**config.mk**
```make
export PLATFORM = asap7
export DESIGN_NAME = dmni_ni_ctrl_flat
export DESIGN_NICKNAME = d
export VERILOG_FILES = /design/src/rtl/dmni_ni_ctrl_pkg.sv /design/src/rtl/dmni_ni_ctrl_if.sv /design/src/rtl/dmni_ni_ctrl_br_tx_fifo.sv /design/src/rtl/dmni_ni_ctrl.sv /design/src/flat_wrapper.sv
export SDC_FILE = /design/constraint.sdc
export NUM_CORES = 1
export LEC_CHECK = 0
export BUFFER_PORTS_ARGS = -buffer_cell BUFx2_ASAP7_75t_R
export CAP_MARGIN = 10
export CELL_PAD_IN_SITES_DETAIL_PLACEMENT = 1
export CELL_PAD_IN_SITES_GLOBAL_PLACEMENT = 1
export CORE_UTILIZATION = 45
export CORNER = TC
export CTS_BUF_LIST = BUFx4_ASAP7_75t_R
export DETAILED_ROUTE_END_ITERATION = 7
export PLACE_DENSITY = 0.77
export SLEW_MARGIN = 10
export SYNTH_ARGS = -nofsm -noshare
export SYNTH_HDL_FRONTEND = slang
export SYNTH_SLANG_ARGS = --single-unit
```
**constraint.sdc**
```tcl
# times in ps, capacitances in fF
create_clock -name clk_i -period 365 [get_ports clk_i]
set_input_delay 18.25 -clock clk_i [delete_from_list [all_inputs] [get_ports clk_i]]
set_output_delay 18.25 -clock clk_i [all_outputs]
set_load 5 [all_outputs]
```
**src/rtl/dmni_ni_ctrl_pkg.sv**
```systemverilog
// Shared types for the DMNI network-interface control block: MMR map, Hermes
// operation, BrLite records and the BrLite transmit FSM states.
package dmni_ni_ctrl_pkg;

  localparam int unsigned DMNI_MMR_SIZE = 64;
  localparam int unsigned DMNI_ADDR_W   = $clog2(DMNI_MMR_SIZE);

  // Monitor pointers occupy DMNI_BR_MON_PTR_BASE .. +7; the perf counters sit past them.
  typedef enum logic [DMNI_ADDR_W-1:0] {
    DMNI_MANYCORE_SIZE       = 6'd0,
    DMNI_ADDRESS             = 6'd1,
    DMNI_IRQ_STATUS          = 6'd2,
    DMNI_IRQ_MASK            = 6'd3,
    DMNI_STATUS              = 6'd4,
    DMNI_PENDING_SVC         = 6'd5,
    DMNI_RELEASE_PERIPHERAL  = 6'd6,
    DMNI_HERMES_START        = 6'd7,
    DMNI_HERMES_OP           = 6'd8,
    DMNI_HERMES_SIZE         = 6'd9,
    DMNI_HERMES_SIZE_2       = 6'd10,
    DMNI_HERMES_ADDRESS      = 6'd11,
    DMNI_HERMES_ADDRESS_2    = 6'd12,
    DMNI_BR_SERVICE          = 6'd13,
    DMNI_BR_KSVC             = 6'd14,
    DMNI_BR_TARGET           = 6'd15,
    DMNI_BR_PRODUCER         = 6'd16,
    DMNI_BR_PAYLOAD          = 6'd17,
    DMNI_BR_START            = 6'd18,
    DMNI_BR_TX_STATUS        = 6'd19,
    DMNI_BR_SVC_POP          = 6'd20,
    DMNI_BR_SVC_HDR          = 6'd21,
    DMNI_BR_SVC_PAYLOAD      = 6'd22,
    DMNI_BR_MON_CLEAR        = 6'd23,
    DMNI_BR_MON_PTR_BASE     = 6'd24,
    DMNI_PERF_BR_TX          = 6'd32,
    DMNI_PERF_BR_RX          = 6'd33
  } dmni_mmr_e;

  typedef enum logic {
    HERMES_OPERATION_SEND    = 1'b0,
    HERMES_OPERATION_RECEIVE = 1'b1
  } hermes_op_t;

  typedef struct packed {
    logic [1:0]  service;
    logic [7:0]  ksvc;
    logic [15:0] target;
    logic [15:0] producer;
    logic [31:0] payload;
  } brlite_out_t;

  typedef struct packed {
    logic [1:0]  service;
    logic [7:0]  ksvc;
    logic [15:0] producer;
    logic [31:0] payload;
  } brlite_svc_t;

  typedef enum logic {
    TX_IDLE = 1'b0,
    TX_REQ  = 1'b1
  } br_tx_state_e;

endpackage

```
**src/rtl/dmni_ni_ctrl_if.sv**
```systemverilog
// CPU-side MMR bus of the DMNI control block, plus its interrupt line.
import dmni_ni_ctrl_pkg::*;

interface dmni_ni_ctrl_if;
  logic                   cfg_en;
  logic                   cfg_we;
  logic [DMNI_ADDR_W-1:0] cfg_addr;
  logic [31:0]            cfg_wdata;
  logic [31:0]            cfg_rdata;
  logic                   irq;

  modport master (output cfg_en, cfg_we, cfg_addr, cfg_wdata, input cfg_rdata, irq);
  modport slave  (input cfg_en, cfg_we, cfg_addr, cfg_wdata, output cfg_rdata, irq);
endinterface

```
**src/rtl/dmni_ni_ctrl_br_tx_fifo.sv**
```systemverilog
// Generic synchronous FIFO; a pop frees a slot for a same-cycle push even when full.
module dmni_ni_ctrl_br_tx_fifo #(
  parameter int unsigned DEPTH = 4,
  parameter type         T     = logic [31:0]
) (
  input  logic                   clk_i,
  input  logic                   rst_ni,
  input  logic                   push_i,
  input  T                       data_i,
  input  logic                   pop_i,
  output T                       data_o,
  output logic                   full_o,
  output logic                   empty_o,
  output logic [$clog2(DEPTH):0] count_o
);

  localparam int unsigned PTR_W = $clog2(DEPTH);

  T                 mem [DEPTH];
  logic [PTR_W-1:0] wr_ptr;
  logic [PTR_W-1:0] rd_ptr;
  logic             do_push;
  logic             do_pop;

  assign empty_o = (count_o == '0);
  assign full_o  = (count_o == (PTR_W+1)'(DEPTH));
  assign do_pop  = pop_i && !empty_o;
  assign do_push = push_i && (!full_o || do_pop);
  assign data_o  = mem[rd_ptr];

  always_ff @(posedge clk_i or negedge rst_ni) begin
    if (!rst_ni) begin
      wr_ptr  <= '0;
      rd_ptr  <= '0;
      count_o <= '0;
    end else begin
      if (do_push) wr_ptr <= wr_ptr + PTR_W'(1);
      if (do_pop)  rd_ptr <= rd_ptr + PTR_W'(1);
      case ({do_push, do_pop})
        2'b10:   count_o <= count_o + (PTR_W+1)'(1);
        2'b01:   count_o <= count_o - (PTR_W+1)'(1);
        default: count_o <= count_o;
      endcase
    end
  end

  always_ff @(posedge clk_i) begin
    if (do_push) mem[wr_ptr] <= data_i;
  end

endmodule

```
**src/rtl/dmni_ni_ctrl.sv**
```systemverilog
// DMNI network-interface control: MMR bank, Hermes descriptors, BrLite TX queue,
// RX pop, monitor pointers, masked IRQ. `DMNI_NI_PERF_EN adds BrLite TX/RX counters.
//   state   | meaning
//   TX_IDLE | no request on the router port; leaves when the queue is non-empty
//   TX_REQ  | br_req_o high with the queue head held on br_data_o until br_ack_i
import dmni_ni_ctrl_pkg::*;

module dmni_ni_ctrl #(
  parameter int unsigned N_PE_X      = 2,
  parameter int unsigned N_PE_Y      = 2,
  parameter logic [15:0] ADDRESS     = 16'h0000,
  parameter int unsigned N_MON       = 2,
  parameter int unsigned BR_TX_DEPTH = 4
) (
  input  logic                    clk_i,
  input  logic                    rst_ni,
  dmni_ni_ctrl_if.slave           cfg,
  input  logic                    hermes_send_active_i,
  input  logic                    hermes_receive_active_i,
  input  logic                    hermes_receive_available_i,
  output logic                    hermes_start_o,
  output hermes_op_t              hermes_operation_o,
  output logic [31:0]             hermes_size_o,
  output logic [31:0]             hermes_size_2_o,
  output logic [31:0]             hermes_address_o,
  output logic [31:0]             hermes_address_2_o,
  output logic                    br_mon_clear_o,
  input  logic                    br_mon_clear_ack_i,
  output logic [31:0]             br_mon_task_clear_o,
  output logic [N_MON-1:0][31:0]  br_mon_ptrs_o,
  input  logic                    br_svc_rx_i,
  output logic                    br_svc_ack_o,
  input  brlite_svc_t             br_svc_data_i,
  input  logic                    br_local_busy_i,
  output logic                    br_req_o,
  input  logic                    br_ack_i,
  output brlite_out_t             br_data_o
);

  localparam int unsigned CNT_W = $clog2(BR_TX_DEPTH) + 1;

  logic             wr_en;
  logic             rd_en;
  logic [2:0]       irq_mask;
  logic [2:0]       irq_src;
  logic             pending_svc;
  logic             release_peripheral;
  logic             br_overflow;
  brlite_out_t      br_stage;
  logic             fifo_push;
  logic             fifo_pop;
  logic             fifo_full;
  logic             fifo_empty;
  logic [CNT_W-1:0] fifo_count;
  brlite_out_t      fifo_head;
  br_tx_state_e     tx_state;
  logic [31:0]      rdata_next;

  assign wr_en     = cfg.cfg_en && cfg.cfg_we;
  assign rd_en     = cfg.cfg_en && !cfg.cfg_we;
  assign irq_src   = {pending_svc, br_svc_rx_i, hermes_receive_available_i};
  assign fifo_push = wr_en && (cfg.cfg_addr == DMNI_BR_START) && cfg.cfg_wdata[0];
  assign fifo_pop  = (tx_state == TX_REQ) && br_ack_i;

  dmni_ni_ctrl_br_tx_fifo #(
    .DEPTH (BR_TX_DEPTH),
    .T     (brlite_out_t)
  ) u_br_tx_fifo (
    .clk_i   (clk_i),
    .rst_ni  (rst_ni),
    .push_i  (fifo_push),
    .data_i  (br_stage),
    .pop_i   (fifo_pop),
    .data_o  (fifo_head),
    .full_o  (fifo_full),
    .empty_o (fifo_empty),
    .count_o (fifo_count)
  );

`ifdef DMNI_NI_PERF_EN
  logic [31:0] perf_br_tx;
  logic [31:0] perf_br_rx;

  always_ff @(posedge clk_i or negedge rst_ni) begin
    if (!rst_ni) begin
      perf_br_tx <= '0;
      perf_br_rx <= '0;
    end else begin
      if (wr_en && cfg.cfg_addr == DMNI_PERF_BR_TX) perf_br_tx <= '0;
      else if (fifo_pop)                            perf_br_tx <= perf_br_tx + 32'd1;
      if (wr_en && cfg.cfg_addr == DMNI_PERF_BR_RX) perf_br_rx <= '0;
      else if (br_svc_ack_o)                        perf_br_rx <= perf_br_rx + 32'd1;
    end
  end
`endif

  always_comb begin
    rdata_next = '0;
    case (cfg.cfg_addr)
      DMNI_MANYCORE_SIZE:      rdata_next = {16'(N_PE_X), 16'(N_PE_Y)};
      DMNI_ADDRESS:            rdata_next = {16'h0000, ADDRESS};
      DMNI_IRQ_STATUS:         rdata_next = {29'b0, irq_src};
      DMNI_IRQ_MASK:           rdata_next = {29'b0, irq_mask};
      DMNI_STATUS:             rdata_next = {27'b0, release_peripheral, br_mon_clear_o,
                                             br_local_busy_i, hermes_receive_active_i,
                                             hermes_send_active_i};
      DMNI_PENDING_SVC:        rdata_next = {31'b0, pending_svc};
      DMNI_RELEASE_PERIPHERAL: rdata_next = {31'b0, release_peripheral};
      DMNI_HERMES_OP:          rdata_next = {31'b0, hermes_operation_o};
      DMNI_HERMES_SIZE:        rdata_next = hermes_size_o;
      DMNI_HERMES_SIZE_2:      rdata_next = hermes_size_2_o;
      DMNI_HERMES_ADDRESS:     rdata_next = hermes_address_o;
      DMNI_HERMES_ADDRESS_2:   rdata_next = hermes_address_2_o;
      DMNI_BR_SERVICE:         rdata_next = {30'b0, br_stage.service};
      DMNI_BR_KSVC:            rdata_next = {24'b0, br_stage.ksvc};
      DMNI_BR_TARGET:          rdata_next = {16'b0, br_stage.target};
      DMNI_BR_PRODUCER:        rdata_next = {16'b0, br_stage.producer};
      DMNI_BR_PAYLOAD:         rdata_next = br_stage.payload;
      DMNI_BR_TX_STATUS:       rdata_next = {br_overflow, 26'b0, 5'(fifo_count)};
      DMNI_BR_SVC_HDR:         rdata_next = {6'b0, br_svc_data_i.service, br_svc_data_i.ksvc,
                                             br_svc_data_i.producer};
      DMNI_BR_SVC_PAYLOAD:     rdata_next = br_svc_data_i.payload;
      DMNI_BR_MON_CLEAR:       rdata_next = br_mon_task_clear_o;
`ifdef DMNI_NI_PERF_EN
      DMNI_PERF_BR_TX:         rdata_next = perf_br_tx;
      DMNI_PERF_BR_RX:         rdata_next = perf_br_rx;
`endif
      default:                 rdata_next = '0;
    endcase
    for (int i = 0; i < int'(N_MON); i++) begin
      if (cfg.cfg_addr == DMNI_ADDR_W'(int'(DMNI_BR_MON_PTR_BASE) + i))
        rdata_next = br_mon_ptrs_o[i];
    end
  end

  always_ff @(posedge clk_i or negedge rst_ni) begin
    if (!rst_ni) begin
      cfg.cfg_rdata       <= '0;
      cfg.irq             <= 1'b0;
      irq_mask            <= 3'b111;
      pending_svc         <= 1'b0;
      release_peripheral  <= 1'b0;
      hermes_start_o      <= 1'b0;
      hermes_operation_o  <= HERMES_OPERATION_SEND;
      hermes_size_o       <= '0;
      hermes_size_2_o     <= '0;
      hermes_address_o    <= '0;
      hermes_address_2_o  <= '0;
      br_stage            <= '0;
      br_overflow         <= 1'b0;
      br_svc_ack_o        <= 1'b0;
      br_mon_clear_o      <= 1'b0;
      br_mon_task_clear_o <= '0;
      br_mon_ptrs_o       <= '0;
    end else begin
      hermes_start_o <= 1'b0;
      br_svc_ack_o   <= 1'b0;
      cfg.irq        <= |(irq_src & irq_mask);
      if (rd_en) cfg.cfg_rdata <= rdata_next;
      if (fifo_push && fifo_full && !fifo_pop) br_overflow <= 1'b1;
      // The acknowledge wins so a clear request is never lost half-way.
      if (br_mon_clear_ack_i)                             br_mon_clear_o <= 1'b0;
      else if (wr_en && cfg.cfg_addr == DMNI_BR_MON_CLEAR) br_mon_clear_o <= 1'b1;
      if (wr_en) begin
        case (cfg.cfg_addr)
          DMNI_IRQ_MASK:           irq_mask            <= cfg.cfg_wdata[2:0];
          DMNI_PENDING_SVC:        pending_svc         <= cfg.cfg_wdata[0];
          DMNI_RELEASE_PERIPHERAL: release_peripheral  <= cfg.cfg_wdata[0];
          DMNI_HERMES_START:       hermes_start_o      <= cfg.cfg_wdata[0] && !hermes_start_o;
          DMNI_HERMES_OP:          hermes_operation_o  <= hermes_op_t'(cfg.cfg_wdata[0]);
          DMNI_HERMES_SIZE:        hermes_size_o       <= cfg.cfg_wdata;
          DMNI_HERMES_SIZE_2:      hermes_size_2_o     <= cfg.cfg_wdata;
          DMNI_HERMES_ADDRESS:     hermes_address_o    <= cfg.cfg_wdata;
          DMNI_HERMES_ADDRESS_2:   hermes_address_2_o  <= cfg.cfg_wdata;
          DMNI_BR_SERVICE:         br_stage.service    <= cfg.cfg_wdata[1:0];
          DMNI_BR_KSVC:            br_stage.ksvc       <= cfg.cfg_wdata[7:0];
          DMNI_BR_TARGET:          br_stage.target     <= cfg.cfg_wdata[15:0];
          DMNI_BR_PRODUCER:        br_stage.producer   <= cfg.cfg_wdata[15:0];
          DMNI_BR_PAYLOAD:         br_stage.payload    <= cfg.cfg_wdata;
          DMNI_BR_TX_STATUS:       if (cfg.cfg_wdata[31]) br_overflow <= 1'b0;
          DMNI_BR_SVC_POP:         br_svc_ack_o        <= cfg.cfg_wdata[0] && !br_svc_ack_o;
          DMNI_BR_MON_CLEAR:       br_mon_task_clear_o <= cfg.cfg_wdata;
          default:                 ;
        endcase
        for (int i = 0; i < int'(N_MON); i++) begin
          if (cfg.cfg_addr == DMNI_ADDR_W'(int'(DMNI_BR_MON_PTR_BASE) + i))
            br_mon_ptrs_o[i] <= cfg.cfg_wdata;
        end
      end
    end
  end

  // br_data_o is captured on entry to TX_REQ; the head cannot move until the pop.
  always_ff @(posedge clk_i or negedge rst_ni) begin
    if (!rst_ni) begin
      tx_state  <= TX_IDLE;
      br_req_o  <= 1'b0;
      br_data_o <= '0;
    end else begin
      case (tx_state)
        TX_IDLE: if (!fifo_empty) begin
          tx_state  <= TX_REQ;
          br_req_o  <= 1'b1;
          br_data_o <= fifo_head;
        end
        TX_REQ: if (br_ack_i) begin
          tx_state <= TX_IDLE;
          br_req_o <= 1'b0;
        end
        default: begin
          tx_state <= TX_IDLE;
          br_req_o <= 1'b0;
        end
      endcase
    end
  end

endmodule

```
**src/flat_wrapper.sv**
```systemverilog
// flat-port wrapper written by rule: the top's interface ports become plain ports
module dmni_ni_ctrl_flat 
#(
  parameter int unsigned N_PE_X      = 2,
  parameter int unsigned N_PE_Y      = 2,
  parameter logic [15:0] ADDRESS     = 16'h0000,
  parameter int unsigned N_MON       = 2,
  parameter int unsigned BR_TX_DEPTH = 4
)
  (clk_i, rst_ni, hermes_send_active_i, hermes_receive_active_i, hermes_receive_available_i, hermes_start_o, hermes_operation_o, hermes_size_o, hermes_size_2_o, hermes_address_o, hermes_address_2_o, br_mon_clear_o, br_mon_clear_ack_i, br_mon_task_clear_o, br_mon_ptrs_o, br_svc_rx_i, br_svc_ack_o, br_svc_data_i, br_local_busy_i, br_req_o, br_ack_i, br_data_o, cfg_cfg_en, cfg_cfg_we, cfg_cfg_addr, cfg_cfg_wdata, cfg_cfg_rdata, cfg_irq);
  dmni_ni_ctrl_if cfg_i ();
  input  logic clk_i;
  input  logic rst_ni;
  input  logic hermes_send_active_i;
  input  logic hermes_receive_active_i;
  input  logic hermes_receive_available_i;
  output logic hermes_start_o;
  output hermes_op_t hermes_operation_o;
  output logic [31:0] hermes_size_o;
  output logic [31:0] hermes_size_2_o;
  output logic [31:0] hermes_address_o;
  output logic [31:0] hermes_address_2_o;
  output logic br_mon_clear_o;
  input  logic br_mon_clear_ack_i;
  output logic [31:0] br_mon_task_clear_o;
  output logic [N_MON-1:0][31:0] br_mon_ptrs_o;
  input  logic br_svc_rx_i;
  output logic br_svc_ack_o;
  input  brlite_svc_t br_svc_data_i;
  input  logic br_local_busy_i;
  output logic br_req_o;
  input  logic br_ack_i;
  output brlite_out_t br_data_o;
  input wire logic [$bits(cfg_i.cfg_en)-1:0] cfg_cfg_en;
  input wire logic [$bits(cfg_i.cfg_we)-1:0] cfg_cfg_we;
  input wire logic [$bits(cfg_i.cfg_addr)-1:0] cfg_cfg_addr;
  input wire logic [$bits(cfg_i.cfg_wdata)-1:0] cfg_cfg_wdata;
  output wire logic [$bits(cfg_i.cfg_rdata)-1:0] cfg_cfg_rdata;
  output wire logic [$bits(cfg_i.irq)-1:0] cfg_irq;
  assign cfg_i.cfg_en = cfg_cfg_en;
  assign cfg_i.cfg_we = cfg_cfg_we;
  assign cfg_i.cfg_addr = cfg_cfg_addr;
  assign cfg_i.cfg_wdata = cfg_cfg_wdata;
  assign cfg_cfg_rdata = cfg_i.cfg_rdata;
  assign cfg_irq = cfg_i.irq;
  dmni_ni_ctrl #(.N_PE_X(N_PE_X), .N_PE_Y(N_PE_Y), .ADDRESS(ADDRESS), .N_MON(N_MON), .BR_TX_DEPTH(BR_TX_DEPTH)) u_core (.clk_i(clk_i), .rst_ni(rst_ni), .cfg(cfg_i), .hermes_send_active_i(hermes_send_active_i), .hermes_receive_active_i(hermes_receive_active_i), .hermes_receive_available_i(hermes_receive_available_i), .hermes_start_o(hermes_start_o), .hermes_operation_o(hermes_operation_o), .hermes_size_o(hermes_size_o), .hermes_size_2_o(hermes_size_2_o), .hermes_address_o(hermes_address_o), .hermes_address_2_o(hermes_address_2_o), .br_mon_clear_o(br_mon_clear_o), .br_mon_clear_ack_i(br_mon_clear_ack_i), .br_mon_task_clear_o(br_mon_task_clear_o), .br_mon_ptrs_o(br_mon_ptrs_o), .br_svc_rx_i(br_svc_rx_i), .br_svc_ack_o(br_svc_ack_o), .br_svc_data_i(br_svc_data_i), .br_local_busy_i(br_local_busy_i), .br_req_o(br_req_o), .br_ack_i(br_ack_i), .br_data_o(br_data_o));
endmodule
```
==> metrics.md, run 1 <==
| Metric | Value |
|---|---|
| Fraction of registers with async set or reset after synthesis | `0.5889` |
| Cts bufs inserted | `131` |
| Primary flip-flop cell chosen by synthesis mapping | `DFFASRHQNx1` |
| Launch instance of the worst register-to-register path | `u_core.u_br_tx_fifo.count_o[0]$_DFFE_PN0P_` |
| Outcome | `finished clean` |
| Non-Filler Cell Area, Final | `605.7 um^2` |
| Routed WL | `16430 um` |
| Required time of the critical path | `476 ps` |
| Net total in the final layout | `4953` |
| Switching power total | `2.441 mW` |
| Reg-to-Reg End | `u_core.u_br_tx_fifo.mem[3][56]$_DFFE_PP_` |
| Via density per instance | `7.825` |
| Detailed-route via count | `41151` |
| Initial Utilization | `0.4519` |
| Latest clock arrival within the worst-skew pair | `125 ps` |
| Number of optimization iterations in the first detailed-route pass | `4` |
| Critical-path maximum fanout | `61` |
| Cell count of the worst hold path | `6` |
| Total power per unit cell area | `11170 nW/um^2` |
| Clk pwr share | `0.286` |
| Internal reg-to-reg setup slack | `33 ps` |
| Layout cell share with drive strength beyond 1 | `0.3800` |
| Drt first-iter violations | `990` |
| Die outline height | `35.58 um` |
| Sequential share of the synthesized area | `0.4870` |
| Switching portion of total power | `0.3607` |
| Final antenna-violating net count | `0` |
| Worst setup EP type | `flip-flop` |
| GRT Resource Usage Total | `0.1528` |
| Worst endpoint data arrival time | `443 ps` |
| Count of distinct cell types in the synthesized netlist | `43` |
| Fin crit share | `0.9088` |
| Avg Synthesized Cell Area | `0.1406 um^2` |
| Number of global-route vias before repair | `37118` |
| CTS H-tree lvls | `4` |
| Most frequent cells in the layout | `855 x BUFx2, 537 x INVx1, 424 x DFFASRHQNx1, 424 x TIEHIx1, 392 x AO21x1` |
| Clock-pin slew of the registers on the worst-case setup and hold paths | `18 ps` |
| Fillcell total | `7976` |
| Grt ovf | `0` |
| Utilization after layout | `0.5395` |
| Wire length of the first global-routing pass | `23580 um` |
| Number of synthesized register bits | `720` |
| Number of top-level design ports | `443` |
| Total Die Area | `1266 um^2` |
| Maximum number of pins on one net before global-route repair | `134` |
| Hold path endpoint | `u_core.hermes_address_o[7]$_DFFE_PN0P_` |
| Final count of pins violating max slew | `0` |
| Maximum root-to-sink buffer count | `3` |
| Maximum clock skew at final layout | `9.664 ps` |
| RSZ-0062 raised after global routing | `false` |
| Total setup buffers inserted after CTS | `0` |
| Max-capacitance violation count | `0` |
| Startpoint of the most critical setup path | `u_core.u_br_tx_fifo.count_o[0]$_DFFE_PN0P_` |
| Min-delay src | `cfg_cfg_wdata[7]` |
| Total number of yosys warnings | `1` |
| Internal power summed over all cells | `4.327 mW` |
| Worst-case reg-to-reg path depth | `7` |
| Headroom to the max-slew limit | `0.3598` |
| Final critical-path required period | `331.7 ps` |
| Worst setup SP type | `flip-flop` |
| Area of the placeable core | `1123 um^2` |
| Final antenna diode count | `0` |
| Timing-limited maximum frequency | `3015 MHz` |
| CTS tree | `built` |
| Sequential group share of total power | `0.404` |
| Reported leakage power | `527.5 nW` |
| Accumulated negative setup slack | `0 ps` |
| DRC violations left | `0` |
| Leading cell type in the layout, fill and taps excluded | `BUFx2` |
| Class of the worst hold path | `primary input to flip-flop` |
| Gate count after technology mapping | `3607` |
| Port bufs | `442` |
| Start-to-end type of the worst setup path | `flip-flop to flip-flop` |
| Die width | `35.58 um` |
| Slew at the pin closest to its max-slew limit | `204.9 ps` |
| Final weighted congestion in routability-driven placement | `0.6225` |
| Number of failing setup endpoints in the final timing report | `0` |
| Root buffer cell | `BUFx4` |
| DP Wirelength | `10710 um` |
| Synthesis-to-layout area growth | `19.40%` |
| Detailed-route wire length per cell | `3.123 um` |
| Worst hold margin | `13.50 ps` |
| Post-Place Cell Area | `552.1 um^2` |
| Worst ir drop on vdd | `6.583 mV` |
| Combinational share of power | `0.310` |
| Final hold violation count | `0` |
| Sink Count | `720` |
| Number of core rows | `124` |
| Cell area after synthesis | `507.3 um^2` |
==> sequential cells by signal, indices dropped and copies added (netlist names), 3 cells and up <==
signal / flops
u_core.u_br_tx_fifo.mem: 296
u_core.br_data_o: 74
u_core.br_stage: 74
u_core.br_mon_ptrs_o: 64
u_core.br_mon_task_clear_o: 32
u_core.cfg.cfg_rdata: 32
u_core.hermes_address_2_o: 32
u_core.hermes_address_o: 32
u_core.hermes_size_2_o: 32
u_core.hermes_size_o: 32
u_core.irq_mask: 3
u_core.u_br_tx_fifo.count_o: 3
==> power groups by stage <==
stage | registers, mW | clock network (mW) | logic, mW
finish | 2.73 | 1.94 | 2.10
global route | 2.75 | 2.03 | 2.19
CTS | 2.73 | 1.93 | 2.09
detailed placement | 2.80 | 0 | 1.99
global placement | 2.79 | 0 | 1.98
floorplan | 2.71 | 0 | 1.50
==> critical path, cell delays in order, from the launching register on <==
cell,delay (ps)
DFFASRHQNx1,63
BUFx3,33
NAND2x1,15
AO211x2,38
AND5x1,49
BUFx6f,40
AND2x2,41
AOI21x1,10
==> what timing repair did <==
action	CTS	global route
hold buffers	410	6
hold endpoints to repair	774	6
setup endpoints to repair	0	0
==> cell type report <==
class	count	area [um^2]	area share
clock buffers	213	21.74	0.03589
clock inverters	22	1.371	0.002263
inverters	538	23.55	0.03887
multi-input cells	2073	208.9	0.3449
flip-flops and latches	720	247.0	0.4078
well taps	311	9.069	0.01497
tie cells	424	18.55	0.03062
repair buffers	958	75.51	0.1247
==> through the flow <==
step | worst slack (ps) | power (mW) | std cells
3_3_place_gp | 38.50 | 4.776 | 4608
6_report | 33.30 | 6.768 | 5259
3_5_place_dp | 33.28 | 4.790 | 4608
4_1_cts | 46.11 | 6.753 | 5253
5_1_grt | 30.19 | 6.965 | 5259
2_1_floorplan | 90.58 | 4.212 | 4030
==> cell families after synthesis <==
group | synth area share
flops | 0.4870
simple gates | 0.1671
buf+inv | 0.1011
compound gates | 0.2428
other cells | 0.00008622
xor+xnor | 0.001897
==> layer usage <==
layer  GRT usage  share of wire  wire length, um  up-vias
M2        0.3446           0.33             5470    22506
M5       0.03535          0.034              566       14
M3        0.3057           0.47             7797     3966
M1             -              -                -    14065
M4       0.06467           0.16             2580      598
M6             0        0.00049                8        2
M7             0              0                0        -
==> Yosys cell counts (17+ instances only) <==
master / n / area (um^2)
OR4x1: 30 / 3.062
NOR2x1: 173 / 15.13
AND2x2: 356 / 31.14
AO32x1: 67 / 7.815
BUFx3: 30 / 2.624
NAND2x1: 175 / 15.31
BUFx12f: 23 / 6.036
OAI22x1: 31 / 4.520
AOI21x1: 299 / 34.88
OA22x2: 17 / 2.479
INVx1: 538 / 23.53
BUFx6f: 39 / 5.686
AO21x1: 392 / 34.29
AND3x1: 130 / 11.37
OA21x2: 97 / 9.900
OA211x2: 153 / 17.85
BUFx2: 181 / 13.19
AO221x1: 18 / 2.624
DFFHQNx1: 296 / 86.31
DFFASRHQNx1: 424 / 160.7
OR3x1: 25 / 2.187
==> worst max-delay path by stage <==
stage	cells after the start	to	slack, ps
after floorplan	8	u_core.br_data_o[0]$_DFFE_PN0P_	91
after global placement	7	u_core.hermes_address_o[18]$_DFFE_PN0P_	39
after detailed placement	6	u_core.hermes_address_o[20]$_DFFE_PN0P_	33
after CTS	5	u_core.br_data_o[18]$_DFFE_PN0P_	46
after global routing	7	u_core.u_br_tx_fifo.mem[3][67]$_DFFE_PP_	30
final	7	u_core.u_br_tx_fifo.mem[3][56]$_DFFE_PP_	33
(Power assumes the default switching activity.)
==> run 2: changes to the inputs <==
Settings changed: PLACE_DENSITY 0.77 to 0.78, SYNTH_HIERARCHICAL set to 1, SYNTH_MINIMUM_KEEP_SIZE set to 0.
==> metrics.md, run 2 <==
| Metric | Value |
|---|---|
| Primary flip-flop cell chosen by synthesis mapping | `DFFASRHQNx1 (unchanged)` |
| RSZ-0062 raised after global routing | `false (unchanged)` |
| Fin crit share | `0.9761 (was 0.9088)` |
| Worst-case setup slack after placement | `25.89 ps (was 33.28 ps)` |
| Routed wl M3 | `8283 um (was 7797 um)` |
| Routed WL | `17230 um (was 16430 um)` |
| Reg-to-Reg End | `u_core/u_br_tx_fifo/mem[0][16]$_DFFE_PP_ (was u_core.u_br_tx_fifo.mem[3][56]$_DFFE_PP_)` |
| Die width | `35.65 um (was 35.58 um)` |
| Clock-pin slew of the registers on the worst-case setup and hold paths | `20 ps (was 18 ps)` |
| Synthesis-to-layout area growth | `19.44% (was 19.40%)` |
| Critical-path maximum fanout | `108 (was 61)` |
| Detailed-routing wirelength on M2 | `5500 um (was 5470 um)` |
| Final weighted congestion in routability-driven placement | `0.6077 (was 0.6225)` |
| Initial Utilization | `0.4532 (was 0.4519)` |
| Headroom to the max-slew limit | `0.1566 (was 0.3598)` |
| Accumulated negative setup slack | `0 ps (unchanged)` |
| Die outline height | `35.65 um (was 35.58 um)` |
| Port bufs | `442 (unchanged)` |
| Total Die Area | `1271 um^2 (was 1266 um^2)` |
| Worst endpoint data arrival time | `468 ps (was 443 ps)` |
| Post-Place Cell Area | `555.9 um^2 (was 552.1 um^2)` |
| Critical path capture point | `u_core/u_br_tx_fifo/mem[0][16]$_DFFE_PP_ (was u_core.u_br_tx_fifo.mem[3][56]$_DFFE_PP_)` |
| Detailed-route wire length per cell | `3.182 um (was 3.123 um)` |
| Top cells by area in the synthesized netlist | `DFFASRHQNx1 32%, DFFHQNx1 17%, AO21x1 13% (was DFFASRHQNx1 32%, DFFHQNx1 17%, AOI21x1 6.9%)` |
| Slew at the pin closest to its max-slew limit | `269.9 ps (was 204.9 ps)` |
| Fraction of registers with async set or reset after synthesis | `0.5889 (unchanged)` |
| Sequential share of the synthesized area | `0.4847 (was 0.4870)` |
| Number of top-level design ports | `443 (unchanged)` |
| Number of core rows | `124 (unchanged)` |
| Number of optimization iterations in the first detailed-route pass | `5 (was 4)` |
| Class of the worst hold path | `primary input to flip-flop (unchanged)` |
| Top Registers | `u_core/u_br_tx_fifo/mem: 296 flops, u_core/br_data_o: 74 flops, u_core/br_stage: 74 flops (was u_core.u_br_tx_fifo.mem: 296 flops, u_core.br_data_o: 74 flops, u_core.br_stage: 74 flops)` |
| Maximum root-to-sink buffer count | `3 (unchanged)` |
| Startpoint of the most critical setup path | `u_core/tx_state$_DFF_PN0_ (was u_core.u_br_tx_fifo.count_o[0]$_DFFE_PN0P_)` |
| Final critical-path required period | `356.3 ps (was 331.7 ps)` |
| Worst setup EP type | `flip-flop (unchanged)` |
| Cell area after synthesis | `509.7 um^2 (was 507.3 um^2)` |
| Required time of the critical path | `477 ps (was 476 ps)` |
| Final count of pins violating max slew | `0 (unchanged)` |
| Timing-limited maximum frequency | `2807 MHz (was 3015 MHz)` |
| Maximum number of pins on one net before global-route repair | `117 (was 134)` |
| Drt first-iter violations | `1287 (was 990)` |
| Worst hold margin | `11.84 ps (was 13.50 ps)` |
| Root buffer cell | `BUFx4 (unchanged)` |
| Final hold violation count | `0 (unchanged)` |
| Worst ir drop on vdd | `2.948 mV (was 6.583 mV)` |
| Count of distinct cell types in the synthesized netlist | `48 (was 43)` |
| M4 layer wire length in the routed design | `2824 um (was 2580 um)` |
| Gate count after technology mapping | `3788 (was 3607)` |
| Worst-case reg-to-reg path depth | `5 (was 7)` |
| GRT Resource Usage Total | `0.1588 (was 0.1528)` |
| CTS tree | `built (unchanged)` |
| Area share of the largest cell type after synthesis | `0.3154 (was 0.3168)` |
| Wire length of the first global-routing pass | `24640 um (was 23580 um)` |
| Flip-flop count of the largest register after layout | `296 (unchanged)` |
| Area of the placeable core | `1125 um^2 (was 1123 um^2)` |
| Layout cell share with drive strength beyond 1 | `0.3083 (was 0.3800)` |
| Worst setup SP type | `flip-flop (unchanged)` |
| Maximum clock skew at final layout | `11.35 ps (was 9.664 ps)` |
| Least setup slack across all paths after layout | `8.712 ps (was 33.30 ps)` |
| Total number of yosys warnings | `34 (was 1)` |
| Sink Count | `720 (unchanged)` |
| Fillcell total | `8082 (was 7976)` |
| Max-capacitance violation count | `0 (unchanged)` |
| Most flops, register | `u_core/u_br_tx_fifo/mem (was u_core.u_br_tx_fifo.mem)` |
| Outcome | `finished clean (unchanged)` |
| Net total in the final layout | `5111 (was 4953)` |
| Min-delay src | `br_svc_data_i[34] (was cfg_cfg_wdata[7])` |
| Total power per unit cell area | `9034 nW/um^2 (was 11170 nW/um^2)` |
| DP Wirelength | `11150 um (was 10710 um)` |
| Via density per instance | `7.969 (was 7.825)` |
| Grt ovf | `0 (unchanged)` |
| Leading cell type in the layout, fill and taps excluded | `BUFx2 (unchanged)` |
| Internal reg-to-reg setup slack | `9 ps (was 33 ps)` |
| Avg Synthesized Cell Area | `0.1345 um^2 (was 0.1406 um^2)` |
| Non-Filler Cell Area, Final | `608.7 um^2 (was 605.7 um^2)` |
| CTS H-tree lvls | `4 (unchanged)` |
| Dominant cell type by area after synthesis | `DFFASRHQNx1 (unchanged)` |
| Detailed-route via count | `43161 (was 41151)` |
| Launch instance of the worst register-to-register path | `u_core/tx_state$_DFF_PN0_ (was u_core.u_br_tx_fifo.count_o[0]$_DFFE_PN0P_)` |
| Most common cell in the synthesized netlist | `AO21x1 (was INVx1)` |
| Final antenna diode count | `0 (unchanged)` |
| Final antenna-violating net count | `0 (unchanged)` |
| DRC violations left | `0 (unchanged)` |
| Number of synthesized register bits | `720 (unchanged)` |
| Latest clock arrival within the worst-skew pair | `125 ps (about the same)` |
| Most frequent cells after synthesis | `734 x AO21x1, 601 x INVx1, 424 x DFFASRHQNx1, 296 x DFFHQNx1, 251 x NOR2x1 (was 538 x INVx1, 424 x DFFASRHQNx1, 392 x AO21x1, 356 x AND2x2, 299 x AOI21x1)` |
| Cts bufs inserted | `131 (unchanged)` |
| Start-to-end type of the worst setup path | `flip-flop to flip-flop (unchanged)` |
| Number of global-route vias before repair | `39121 (was 37118)` |
| Number of failing setup endpoints in the final timing report | `0 (unchanged)` |
| Reported leakage power | `521.7 nW (was 527.5 nW)` |
| Most frequent cells in the layout | `854 x BUFx2, 734 x AO21x1, 603 x INVx1 (was 855 x BUFx2, 537 x INVx1, 424 x DFFASRHQNx1, 424 x TIEHIx1, 392 x AO21x1)` |
run 2: cell count changes in the layout (fill, tap and decap cells not counted), sizes merged, moves of 24 or more:
cell | previous run | this run
NAND2 | 175 | 105
AOI22 | 6 | 31
AND3 | 131 | 243
OAI22 | 31 | 7
INV | 560 | 632
AO21 | 392 | 746
OR3 | 25 | 111
AOI21 | 299 | 153
NOR2 | 174 | 254
OA211 | 153 | 80
AND2 | 356 | 86
run 2: per-layer routing:
layer | part of all wire | vias to the layer above | GRT usage
M1 | - | 14741 | -
M2 | 0.32 | 23756 | 0.3472
M3 | 0.48 | 4065 | 0.3223
M4 | 0.16 | 590 | 0.07000
M5 | 0.036 | 9 | 0.03860
M6 | 0.00017 | 0 | 0.0005883
M7 | 0 | - | 0
run 2: per-stage QoR:
stage               utilization  cells  power (mW)
detailed placement       0.4943   4769       3.525
floorplan                     -   4210       3.185
finish                   0.5413   5416       5.500
global route             0.5413   5416       5.630
global placement         0.4943   4769       3.514
CTS                      0.5410   5411       5.460
run 2: area by class of cell:
cell class              instances  area, um^2  share of cell area
multi-input cells            2149       208.4              0.3423
repair buffers                974       76.52              0.1257
clock inverters                28       1.648            0.002706
flip-flops and latches        720       247.0              0.4058
clock buffers                 206       21.02             0.03454
tie cells                     424       18.55             0.03047
inverters                     604       26.54             0.04359
well taps                     311       9.069             0.01490
run 2: worst max-delay path, stage by stage, from the launching register on:
cell	delay (ps)
DFFASRHQNx1	66
NOR2x1	37
OR4x1	76
BUFx24	55
AND3x1	40
AO21x1	22
run 2: how the worst min path moves through the flow:
stage          cells after the start                                     end
6_report                           6     u_core/cfg.cfg_rdata[2]$_DFFE_PN0P_
5_1_grt                            7    u_core/cfg.cfg_rdata[18]$_DFFE_PN0P_
4_1_cts                            5  u_core/hermes_address_o[8]$_DFFE_PN0P_
3_5_place_dp                       1  u_core/hermes_address_o[8]$_DFFE_PN0P_
3_3_place_gp                       2       u_core/br_mon_clear_o$_DFFE_PN0P_
2_1_floorplan                      0          u_core/irq_mask[0]$_DFFE_PN1P_
run 2: logic make-up after synthesis:
kind of cell,share of synthesized area
AOI/OAI and AO/OA,0.2527
xor gates and xnor gates,0.001259
buffers and inverters,0.1064
other,0.0001716
DFF,0.4847
and+or+nand+nor,0.1547
run 2: what timing repair did:
action                     in CTS  in global routing
hold endpoints to repair      772                 12
setup buffers                   0                  0
hold buffers                  408                  5
gates resized for setup         0                  1
setup endpoints to repair       0                  5
run 2: where the power goes:
part	leakage, nW	switching (mW)	total, mW	internal [mW]
Clock	26.0	0.900	1.91	1.01
Combinational	359	0.752	1.20	0.451
Sequential	136	0.129	2.38	2.25
Total	522	1.78	5.50	3.72
==> run 3: changes to the inputs <==
Clock period 365 ps to 410 ps, I/O delays scaled along.
==> metrics.md, run 3 (same netlist as run 2, synthesis figures left out) <==
| Metric | Value |
|---|---|
| Most frequent cell on the critical path | `AND3x1` |
| Final antenna-violating net count | `0 (unchanged)` |
| Detailed-route wire length per cell | `3.183 um (was 3.182 um)` |
| Final critical-path required period | `349.3 ps (was 356.3 ps)` |
| Routed wl M3 | `8052 um (was 8283 um)` |
| Routed WL | `17080 um (was 17230 um)` |
| Final count of pins violating max slew | `0 (unchanged)` |
| Maximum clock skew at final layout | `10.58 ps (was 11.35 ps)` |
| DP Wirelength | `11080 um (was 11150 um)` |
| Worst ir drop on vdd | `2.200 mV (was 2.948 mV)` |
| Drt first-iter violations | `1147 (was 1287)` |
| Biggest cell delay along the critical path | `89 ps (was 76 ps)` |
| Initial Utilization | `0.4532 (unchanged)` |
| Maximum root-to-sink buffer count | `3 (unchanged)` |
| Port bufs | `442 (unchanged)` |
| Start-to-end type of the worst setup path | `flip-flop to flip-flop (unchanged)` |
| Final total power | `4.868 mW (was 5.500 mW)` |
| Required time of the critical path | `509 ps (was 477 ps)` |
| Worst setup EP type | `flip-flop (unchanged)` |
| Number of optimization iterations in the first detailed-route pass | `4 (was 5)` |
| Number of top-level design ports | `443 (unchanged)` |
| Number of core rows | `124 (unchanged)` |
| Fin crit share | `0.8521 (was 0.9761)` |
| Combinational share of power | `0.219 (about the same)` |
| Class of the worst hold path | `primary input to flip-flop (unchanged)` |
| Worst-case setup slack after placement | `44.55 ps (was 25.89 ps)` |
| Utilization after layout | `0.5376 (was 0.5413)` |
| Grt ovf | `0 (unchanged)` |
| Root buffer cell | `BUFx4 (unchanged)` |
| M4 layer wire length in the routed design | `2725 um (was 2824 um)` |
| Number of failing setup endpoints in the final timing report | `0 (unchanged)` |
| Switching power total | `1.563 mW (was 1.781 mW)` |
| Final hold violation count | `0 (unchanged)` |
| Maximum number of pins on one net before global-route repair | `89 (was 117)` |
| Cts bufs inserted | `130 (was 131)` |
| Final antenna diode count | `0 (unchanged)` |
| RSZ-0062 raised after global routing | `false (unchanged)` |
| Series of cell instances along the critical path | `AND3x1 -> INVx2 -> BUFx10 -> AND3x1 -> AO21x1 (was NOR2x1 -> OR4x1 -> BUFx24 -> AND3x1 -> AO21x1)` |
| Most frequent cells in the layout | `830 x BUFx2, 734 x AO21x1, 599 x INVx1 (was 854 x BUFx2, 734 x AO21x1, 603 x INVx1)` |
| Top Registers | `u_core/u_br_tx_fifo/mem: 296 flops, u_core/br_data_o: 74 flops, u_core/br_stage: 74 flops (unchanged)` |
| Detailed-routing wirelength on M2 | `5505 um (was 5500 um)` |
| Area of the placeable core | `1125 um^2 (unchanged)` |
| Flip-flop count of the largest register after layout | `296 (unchanged)` |
| Final weighted congestion in routability-driven placement | `0.6097 (was 0.6077)` |
| Headroom to the max-slew limit | `0.1814 (was 0.1566)` |
| Sequential group share of total power | `0.436 (was 0.433)` |
| Timing-limited maximum frequency | `2862 MHz (was 2807 MHz)` |
| Die width | `35.65 um (unchanged)` |
| Max-capacitance violation count | `0 (unchanged)` |
| Via density per instance | `7.977 (was 7.969)` |
| Most flops, register | `u_core/u_br_tx_fifo/mem (unchanged)` |
| Critical-path maximum fanout | `74 (was 108)` |
| Accumulated negative setup slack | `0 ps (unchanged)` |
| Clk pwr share | `0.345 (was 0.348)` |
| Worst endpoint data arrival time | `449 ps (was 468 ps)` |
| Die outline height | `35.65 um (unchanged)` |
| GRT Resource Usage Total | `0.1574 (was 0.1588)` |
| Worst setup SP type | `flip-flop (unchanged)` |
| Net total in the final layout | `5077 (was 5111)` |
| CTS H-tree lvls | `4 (unchanged)` |
| Slew at the pin closest to its max-slew limit | `262.0 ps (was 269.9 ps)` |
| Detailed-route via count | `42811 (was 43161)` |
| Synthesis-to-layout area growth | `18.62% (was 19.44%)` |
| Total power per unit cell area | `8052 nW/um^2 (was 9034 nW/um^2)` |
| Clock-pin slew of the registers on the worst-case setup and hold paths | `18 ps (was 20 ps)` |
| Wire length of the first global-routing pass | `24320 um (was 24640 um)` |
| Total Die Area | `1271 um^2 (unchanged)` |
| Latest clock arrival within the worst-skew pair | `124 ps (was 125 ps)` |
| Least setup slack across all paths after layout | `60.65 ps (was 8.712 ps)` |
| Sink Count | `720 (unchanged)` |
| CTS tree | `built (unchanged)` |
| Switching portion of total power | `0.3210 (was 0.3238)` |
| Internal power summed over all cells | `3.304 mW (was 3.718 mW)` |
| Number of global-route vias before repair | `38709 (was 39121)` |
| Outcome | `finished clean (unchanged)` |
| Layout cell share with drive strength beyond 1 | `0.3022 (was 0.3083)` |
| DRC violations left | `0 (unchanged)` |
| Leading cell type in the layout, fill and taps excluded | `BUFx2 (unchanged)` |
| Slowest library cell on the worst path | `DFFASRHQNx1 (was OR4x1)` |
| Reported leakage power | `514.9 nW (was 521.7 nW)` |
[run 3: cell count changes in the layout (fill, tap and decap cells not counted), sizes merged]
cell,previous run,this run
INV,632,614
BUF,1180,1149
[run 3: worst max-delay path, delay by kind of cell (launching register included)]
kind	cells	cell delay (ps)
flip-flops	1	89
AO/OA/AOI/OAI	1	20
buffers and inverters	2	50
AND/OR/NAND/NOR	2	101
[run 3: routing by layer]
layer  up-vias  share of wire  global-route usage
M7           -        0.00064           0.0008743
M6           6         0.0019           0.0007354
M5          20          0.044             0.04585
M4         616           0.16             0.07012
M3        3921           0.47              0.3135
M2       23590           0.32              0.3432
M1       14658              -                   -
[run 3: path summary, 6_finish.rpt]
path / start / to / slack (ps) / cells past startpoint
worst max-delay path: u_core/u_br_tx_fifo/count_o[0]$_DFFE_PN0P_ / u_core/br_data_o[25]$_DFFE_PN0P_ / 61 / 5
max in group asynchronous: rst_ni / u_core/br_stage[46]$_DFFE_PN0P_ / 227 / 7
worst min-delay path: cfg_cfg_addr[1] / u_core/pending_svc$_DFFE_PN0P_ / 11 / 5
worst min register to register: u_core/br_req_o$_DFFE_PN0P_ / u_core/br_req_o$_DFFE_PN0P_ / 58 / 1
worst max register to register: u_core/u_br_tx_fifo/count_o[0]$_DFFE_PN0P_ / u_core/br_data_o[25]$_DFFE_PN0P_ / 61 / 5
min in group asynchronous: rst_ni / u_core/br_mon_ptrs_o[5]$_DFFE_PN0P_ / 36 / 6
[run 3: area by class of cell]
cell class                      instances  area, um^2
Sequential cell                       720       247.0
Tap cell                              311       9.069
Clock inverter                         10      0.6124
Timing Repair Buffer                  941       73.19
Multi-Input combinational cell       2149       208.3
Tie cell                              424       18.55
Fill cell                            8139       520.0
Inverter                              604       26.54
Clock buffer                          208       21.23
[run 3: repair_timing]
action / in CTS / in global routing
endpoints found under the hold margin: 579 / 6
setup buffers: 0 / 0
hold buffers: 385 / 5
[run 3: power groups by stage]
| stage | logic (mW) | clock network [mW] | registers (mW) |
|---|---|---|---|
| 3_5_place_dp | 0.968 | 0 | 2.17 |
| 3_3_place_gp | 0.961 | 0 | 2.17 |
| 6_report | 1.06 | 1.68 | 2.12 |
| 2_1_floorplan | 0.693 | 0 | 2.14 |
| 4_1_cts | 1.05 | 1.67 | 2.12 |
| 5_1_grt | 1.10 | 1.75 | 2.12 |
[run 3: through the flow]
stage	hold WS [ps]	instances	cell area [um^2]
detailed placement	32.74	4759	554.2
CTS	0.03655	5362	604.2
global route	0.08288	5367	604.5
floorplan	-6.168	4210	528.1
global placement	31.61	4759	554.2
finish	10.76	5367	604.5
